### src/rtl/lc3_wb_pkg.sv
// Shared types and condition-code constants for the LC3 writeback stage.
package lc3_wb_pkg;

  typedef enum logic [1:0] {
    WB_ALU = 2'd0,
    WB_MEM = 2'd1,
    WB_PC  = 2'd2
  } wb_sel_t;

  typedef logic [2:0]  reg_idx_t;
  typedef logic [15:0] word_t;

  localparam logic [2:0] PSR_N = 3'b100;
  localparam logic [2:0] PSR_Z = 3'b010;
  localparam logic [2:0] PSR_P = 3'b001;

  // Exactly one NZP bit is set; sign wins over zero.
  function automatic logic [2:0] nzp_code(input logic neg, input logic zero);
    logic [2:0] code;
    if (neg) begin
      code = PSR_N;
    end else if (zero) begin
      code = PSR_Z;
    end else begin
      code = PSR_P;
    end
    return code;
  endfunction

endpackage

### src/rtl/lc3_regfile.sv
// General-purpose register file: one write port, two combinational read ports.
// Write-first forwarding is compiled in when LC3_WB_BYPASS_EN is defined.
import lc3_wb_pkg::*;

module lc3_regfile #(
  parameter int DW   = 16,
  parameter int NREG = 8
) (
  input  logic                    clock,
  input  logic                    reset,
  input  logic                    we_i,
  input  logic [$clog2(NREG)-1:0] waddr_i,
  input  logic [DW-1:0]           wdata_i,
  input  logic [$clog2(NREG)-1:0] raddr1_i,
  input  logic [$clog2(NREG)-1:0] raddr2_i,
  output logic [DW-1:0]           rdata1_o,
  output logic [DW-1:0]           rdata2_o
);

  logic [DW-1:0] mem_q [NREG];
  logic [DW-1:0] mem_d [NREG];

  // Next-state: only the addressed entry changes on a write.
  always_comb begin
    for (int i = 0; i < NREG; i++) begin
      mem_d[i] = mem_q[i];
    end
    if (we_i) begin
      mem_d[waddr_i] = wdata_i;
    end else begin
      mem_d[waddr_i] = mem_q[waddr_i];
    end
  end

  // Storage with asynchronous clear.
  always_ff @(posedge clock or posedge reset) begin
    if (reset) begin
      for (int i = 0; i < NREG; i++) begin
        mem_q[i] <= {DW{1'b0}};
      end
    end else begin
      for (int i = 0; i < NREG; i++) begin
        mem_q[i] <= mem_d[i];
      end
    end
  end

`ifdef LC3_WB_BYPASS_EN
  // Read ports forward the in-flight write data when addresses collide.
  always_comb begin
    if (we_i && (raddr1_i == waddr_i)) begin
      rdata1_o = wdata_i;
    end else begin
      rdata1_o = mem_q[raddr1_i];
    end
    if (we_i && (raddr2_i == waddr_i)) begin
      rdata2_o = wdata_i;
    end else begin
      rdata2_o = mem_q[raddr2_i];
    end
  end
`else
  // Read ports return stored contents only.
  always_comb begin
    rdata1_o = mem_q[raddr1_i];
    rdata2_o = mem_q[raddr2_i];
  end
`endif

endmodule

### src/rtl/lc3_writeback.sv
// LC3 writeback stage: source mux, NZP condition code and register file.
// Optional write-first read forwarding: define LC3_WB_BYPASS_EN.
import lc3_wb_pkg::*;

module lc3_writeback #(
  parameter int DW   = 16,
  parameter int NREG = 8
) (
  input  logic                    clock,
  input  logic                    reset,
  input  logic                    enable_writeback,
  input  logic [1:0]              W_Control,
  input  logic [DW-1:0]           aluout,
  input  logic [DW-1:0]           memout,
  input  logic [DW-1:0]           pcout,
  input  logic [$clog2(NREG)-1:0] dr,
  input  logic [$clog2(NREG)-1:0] sr1,
  input  logic [$clog2(NREG)-1:0] sr2,
  output logic [DW-1:0]           d1,
  output logic [DW-1:0]           d2,
  output logic [2:0]              psr
);

  logic [DW-1:0] wb_data_s;
  logic [2:0]    psr_q;
  logic [2:0]    psr_d;

  // Writeback source select; the reserved code falls back to the ALU.
  always_comb begin
    case (W_Control)
      WB_ALU:  wb_data_s = aluout;
      WB_MEM:  wb_data_s = memout;
      WB_PC:   wb_data_s = pcout;
      default: wb_data_s = aluout;
    endcase
  end

  // Condition code follows the value being written.
  always_comb begin
    psr_d = psr_q;
    if (enable_writeback) begin
      psr_d = nzp_code(wb_data_s[DW-1], wb_data_s == {DW{1'b0}});
    end else begin
      psr_d = psr_q;
    end
  end

  // Condition-code register; all-zero only until the first write.
  always_ff @(posedge clock or posedge reset) begin
    if (reset) begin
      psr_q <= 3'b000;
    end else begin
      psr_q <= psr_d;
    end
  end

  assign psr = psr_q;

  lc3_regfile #(
    .DW   (DW),
    .NREG (NREG)
  ) u_regfile (
    .clock    (clock),
    .reset    (reset),
    .we_i     (enable_writeback),
    .waddr_i  (dr),
    .wdata_i  (wb_data_s),
    .raddr1_i (sr1),
    .raddr2_i (sr2),
    .rdata1_o (d1),
    .rdata2_o (d2)
  );

endmodule

### config.mk
export PLATFORM = ihp-sg13g2
export DESIGN_NAME = lc3_writeback
export DESIGN_NICKNAME = d
export VERILOG_FILES = /design/src/rtl/lc3_wb_pkg.sv /design/src/rtl/lc3_regfile.sv /design/src/rtl/lc3_writeback.sv
export SDC_FILE = /design/constraint.sdc
export NUM_CORES = 1
export LEC_CHECK = 0
export BUFFER_PORTS_ARGS = -buffer_cell sg13g2_buf_2
export CAP_MARGIN = 20
export CORE_ASPECT_RATIO = 0.6
export CORE_MARGIN = 20
export CORE_UTILIZATION = 23
export DETAILED_ROUTE_END_ITERATION = 10
export GPL_TIMING_DRIVEN = 0
export HOLD_SLACK_MARGIN = 0.06
export MAX_ROUTING_LAYER = Metal4
export SYNTH_ARGS = -nofsm -noshare
export SYNTH_HDL_FRONTEND = slang
export SYNTH_HIERARCHICAL = 1
export SYNTH_SLANG_ARGS = --single-unit
### constraint.sdc
create_clock -name clock -period 5.3 [get_ports clock]
set_input_delay 1.06 -clock clock [delete_from_list [all_inputs] [get_ports clock]]
set_output_delay 1.06 -clock clock [all_outputs]
set_load 0.02 [all_outputs]
Yosys cells after proc, flatten, opt, wreduce, memory -nomap -nowiden
Cells that the tools add are included.

Logic and storage cells: 37. Input port bits: 62. Register bits: 131. Output and inout port bits: 35.

Bitwise logic cells: 3. Reductions and logical operators: 2. Magnitude comparators: 4. Equality and inequality tests: 2. Mux-type cells: 17.

Operator list (number): $bwmux 128 (2); $bmux 16 s3 (3); $mux 128 (1); $mux 16 (7); $demux 16 s3 (1); $pmux 16 s2 (1); $logic_not 16->1 (1); $ge 4x4->1 const B (3); $not 3->4 (3); $lt 4x1->1 const B (1); $mux 3 (1); $eq 2x1->1 const B (1); $eq 2x2->1 const B (1); $mux 2 (1); $logic_and 1x1->1 (1).

Longest topological paths before layout
Depth after elaboration: 7. Gate-level depth with buffers: 9. Gate-level depth less buffers: 6.

Cells and area by module
Netlist, hierarchy kept.

Modules (own cells, without submodules): lc3_regfile (sequential area each 6270.6 um^2, instances 1, area an instance 14824.4 um^2, cells an instance 743); lc3_writeback (sequential area each 147.0 um^2, instances 1, area an instance 1364.4 um^2, cells an instance 68).

Worst setup path before layout
No wires, ideal clock.

Path type: input to output. Start point: in sr1[0]. End point: out d1[0]. Path buffers: 2. Data arrival time: 1.814 ns. Setup slack: 2.426 ns. Required time: 4.240 ns. Stages: 4. Cell sequence: buf_2 -> buf_2 -> mux4_1 -> mux2_1.

Word-level cells in the longest chain between the ends: 4.

Ends and longest elaborated chain: start: declaration (RTL line lc3_writeback.sv:17) `input logic [$clog2(NREG)-1:0] sr1,`; $not 3->4 (implied by the code) (RTL line lc3_regfile.sv:65) `rdata1_o = mem_q[raddr1_i];`; $bmux 16 s3 (RTL line lc3_regfile.sv:65); $mux 16 (implied by the code) (2 in a row) (RTL line lc3_regfile.sv:65); end: declaration (RTL line lc3_writeback.sv:19) `output logic [DW-1:0] d1,`.

Every way passes these cells. The select of a mux whose other input is x is not followed.

Worst setup path after layout
Start point: in sr2[0]. End point: out d2[6].

Word-level cells in the longest chain between the ends: 4.

Ends and longest elaborated chain: start: declaration (RTL line lc3_writeback.sv:18) `input logic [$clog2(NREG)-1:0] sr2,`; $not 3->4 (implied by the code) (RTL line lc3_regfile.sv:66) `rdata2_o = mem_q[raddr2_i];`; $bmux 16 s3 (RTL line lc3_regfile.sv:66); $mux 16 (implied by the code) (2 in a row) (RTL line lc3_regfile.sv:66); end: declaration (RTL line lc3_writeback.sv:20) `output logic [DW-1:0] d2,`.

Every way passes these cells. The select of a mux whose other input is x is not followed.

==> summary.txt <==
Layout
  • Register area: roughly 6400 µm²
  • Diodes inserted: 0
  • Final Net Count: 1089
  • Most frequent cells in the layout: 132 x mux2_1, 131 x dfrbpq_1, 117 x buf_2
  • Final cell utilization of the core: between 20 and 30%
  • Area of the multi-input gates: approximately 8500 µm²
  • Layout cell share with drive strength beyond 1: 20.6%
  • Most common cell after layout, fill and taps aside: mux2_1
  • Area grow syn2layout: 22.2%
  • FILL cells: roughly 4400

Global route
  • Vias in the first global route: 8370
  • Largest net degree at the start of global routing: 17
  • Grt peak-use layer: Metal2
  • First-pass GRT wire length: about 77000 µm
  • Initial antenna violation count: 0
  • Metal2 global-route usage: between 10% and 20%
  • GR Util Metal4: less than 1%
  • Remaining Overflow, GRT: 0
  • GR Util Metal3: approximately 15%
  • Total Routing Usage GR: between 10% and 20%

STA
  • Relative slew slack: between 70% and 80%
  • Setup TNS: 0 ns
  • Fmax: between 0.2 and 0.3 GHz
  • Max-fanout violation count: 1
  • Measured slew at the worst slew-check pin: roughly 0.67 ns
  • Pins Over Slew Limit: 0
  • Setup Skew: 0.00669 ns
  • Fin crit period: 3.59 ns
  • Fin crit share: roughly two thirds
  • Setup Viol. Count Final: 0
  • Final hold vios: 0
  • RSZ-0062 raised after global routing: no

Routing
  • Metal4 wire length: just under 3000 µm
  • Via/cell ratio: 7.95
  • WL/cell: roughly 54 µm
  • Final WL: about 56000 µm
  • DRT Metal2 WL: about 23000 µm
  • Post-DRT Antenna Nets: 0
  • WL Metal3: slightly below 30000 µm
  • DR vias: 8174
  • Drt drc: 0
  • DR pass1 iterations: 5
  • DRC marker count from the first detailed-route iteration: 688

CTS
  • Worst-Skew Late Latency: approximately 0.29 ns
  • CTS tree: built
  • Setup bufs post-CTS: 0
  • Root Buffer: buf_16
  • CTS Buf Count: 49
  • Clock slew at reported path FFs: approximately 0.02 ns
  • CTS sink count: 131
  • H-tree Lvls: 5
  • Hold_buf cts: 0
  • Maximum clock insertion buffer count: 3
  • PostCTS Resize Cnt: 0

Pwr
  • Cell Pwr Density: 214 nW/µm²
  • Peak VDD IR: 3.31 mV
  • Clock group share of total power: around 43%
  • Comb pwr share: 16.6%
  • Lkg Pwr: between 3000 and 4000 nW
  • Tot Pwr: ~4.2 mW
  • Internal: 3.26 mW
  • Register share of total power: 40.5%
  • Switching part of the total: 22.8%
  • NetSw: a little under 1 mW

Floorplanning
  • Core area: approximately 70000 µm²
  • Initial core utilization: between 20% and 30%
  • Die width: roughly 380 µm
  • Tapcell count: 0
  • Ports: 97
  • Die height: between 200 and 250 µm
  • Die footprint: between 90000 and 100000 µm²
  • # rows: 53

Synth
  • Mux cell area share after synthesis: a little under a third
  • Simple-gate share of the synthesized area: a little over a tenth
  • Avg Cell Area, Syn: approximately 20 µm²
  • Syn Inst Count: about 800
  • Compound-Gate Fraction of Synth Area: roughly 11%
  • Netlist cell types: 35
  • Largest family of logic cells by synthesized area: multiplexers
  • Post-synthesis xor/xnor area fraction: 0%
  • Ys Warns: 4
  • Synth Cell Area: 16200 µm²
  • Syn nets: between 800 and 900
  • Synthesized flop and latch total: ~130
  • Seq/Total Area, Yosys: 39.6%

Critical path
  • Crit start category: input port
  • Critical setup path kind: input port to primary output
  • Crit path max fanout: 8
  • Worst Path Required: 4.24 ns
  • Worst path arrival time: 2.53 ns
  • Nature of the critical path endpoint: primary output

Job
  • Max-Cap Viols: 0

Placement
  • Port buffer count: 85
  • RD Place Congestion: 0.654
  • HPWL Detailed: ~44000 µm

Outcome
  • Status: complete, but fails checks
  • Violated checks: fanout limit

Worst hold path
  • Hold Path Class: register to register
per-stage QoR:
step           hold slack [ns]  instances  setup slack, ns  cell area, µm²
2_1_floorplan            0.272        811             1.84           16200
3_3_place_gp             0.279        896            0.789           17000
3_5_place_dp             0.294        976             1.71           17500
4_1_cts                  0.300       1028             1.70           19800
5_1_grt                  0.318       1028             1.65           19800
6_report                 0.299       1028             1.71           19800
path summary, 6_finish.rpt:
path / startpoint / end / slack, ns / cells past startpoint
setup / recovery: sr2[0] / d2[6] / 1.71 / 6
hold / removal: u_regfile/mem_q[3]$_DFFE_PP0P_ / u_regfile/mem_q[3]$_DFFE_PP0P_ / 0.30 / 2
setup reg to reg: u_regfile/mem_q[65]$_DFFE_PP0P_ / u_regfile/mem_q[89]$_DFFE_PP0P_ / 4.08 / 6
hold reg to reg: u_regfile/mem_q[3]$_DFFE_PP0P_ / u_regfile/mem_q[3]$_DFFE_PP0P_ / 0.30 / 2
max in group asynchronous: reset / u_regfile/mem_q[105]$_DFFE_PP0P_ / 3.13 / 6
min in group asynchronous: reset / psr[1]$_DFFE_PP0P_ / 1.03 / 2
worst max-delay path: stages:
cell and delay, ns:
buf_2 0.11, buf_2 0.17, buf_1 0.52, mux4_1 0.38, mux2_1 0.16, buf_2 0.11
cell usage after synthesis:
| master | number | share of area (%) |
|---|---|---|
| a21o_1 | 16 | 1.3 |
| a21oi_1 | 36 | 2.0 |
| a21oi_2 | 1 | 0.090 |
| a221oi_1 | 36 | 3.2 |
| a22oi_1 | 29 | 1.9 |
| and2_1 | 11 | 0.62 |
| and3_1 | 1 | 0.078 |
| and4_1 | 1 | 0.090 |
| buf_1 | 18 | 0.81 |
| buf_16 | 5 | 1.4 |
| buf_2 | 32 | 1.8 |
| buf_4 | 11 | 0.99 |
| buf_8 | 12 | 1.7 |
| dfrbpq_1 | 131 | 40 |
| inv_1 | 33 | 1.1 |
| inv_2 | 3 | 0.13 |
| mux2_1 | 132 | 15 |
| mux2_2 | 2 | 0.25 |
| mux4_1 | 65 | 15 |
| nand2_1 | 57 | 2.6 |
| nand2_2 | 3 | 0.20 |
| nand2b_1 | 12 | 0.67 |
| nand3_1 | 6 | 0.34 |
| nand3b_1 | 9 | 0.71 |
| nand4_1 | 2 | 0.13 |
| nor2_1 | 51 | 2.3 |
| nor2_2 | 4 | 0.27 |
| nor2b_1 | 7 | 0.39 |
| nor2b_2 | 1 | 0.078 |
| nor3_1 | 11 | 0.62 |
| nor3_2 | 1 | 0.10 |
| nor4_1 | 9 | 0.61 |
| nor4_2 | 3 | 0.40 |
| o21ai_1 | 51 | 2.9 |
| or2_1 | 9 | 0.50 |
power by group through the flow:
stage / Combinational, mW / Sequential [mW] / Clock, mW
4_1_cts: 0.696 / 1.71 / 1.80
2_1_floorplan: 0.467 / 1.67 / 0
6_report: 0.703 / 1.71 / 1.81
3_5_place_dp: 0.691 / 1.71 / 0
5_1_grt: 0.748 / 1.73 / 1.85
3_3_place_gp: 0.656 / 1.71 / 0
registers in the layout, indices dropped and copies added, names as in the netlist:
register         flops
u_regfile/mem_q    128
psr                  3
logic make-up (layout without fill, tap and decap cells):
kind of cell	after synthesis	in the layout
compound gates	169	169
mux	199	199
buf+inv	114	331
flops	131	131
simple gates	198	198
final cells by class:
type	instances	share of cell area, %
plain buffers	78	5.51
clock buffers	49	11.2
clock inverters	3	0.0826
inverters	36	1.02
multi-input cells	566	42.9
flip-flops and latches	131	32.4
repair buffers	165	6.83
metal layers:
| metal | share of wire [%] | vias up |
|---|---|---|
| Metal1 | - | 3642 |
| Metal2 | 42 | 4062 |
| Metal3 | 53 | 470 |
| Metal4 | 5.3 | 0 |
| Metal5 | 0 | - |
No activity file was read; power rests on OpenSTA's default activity.
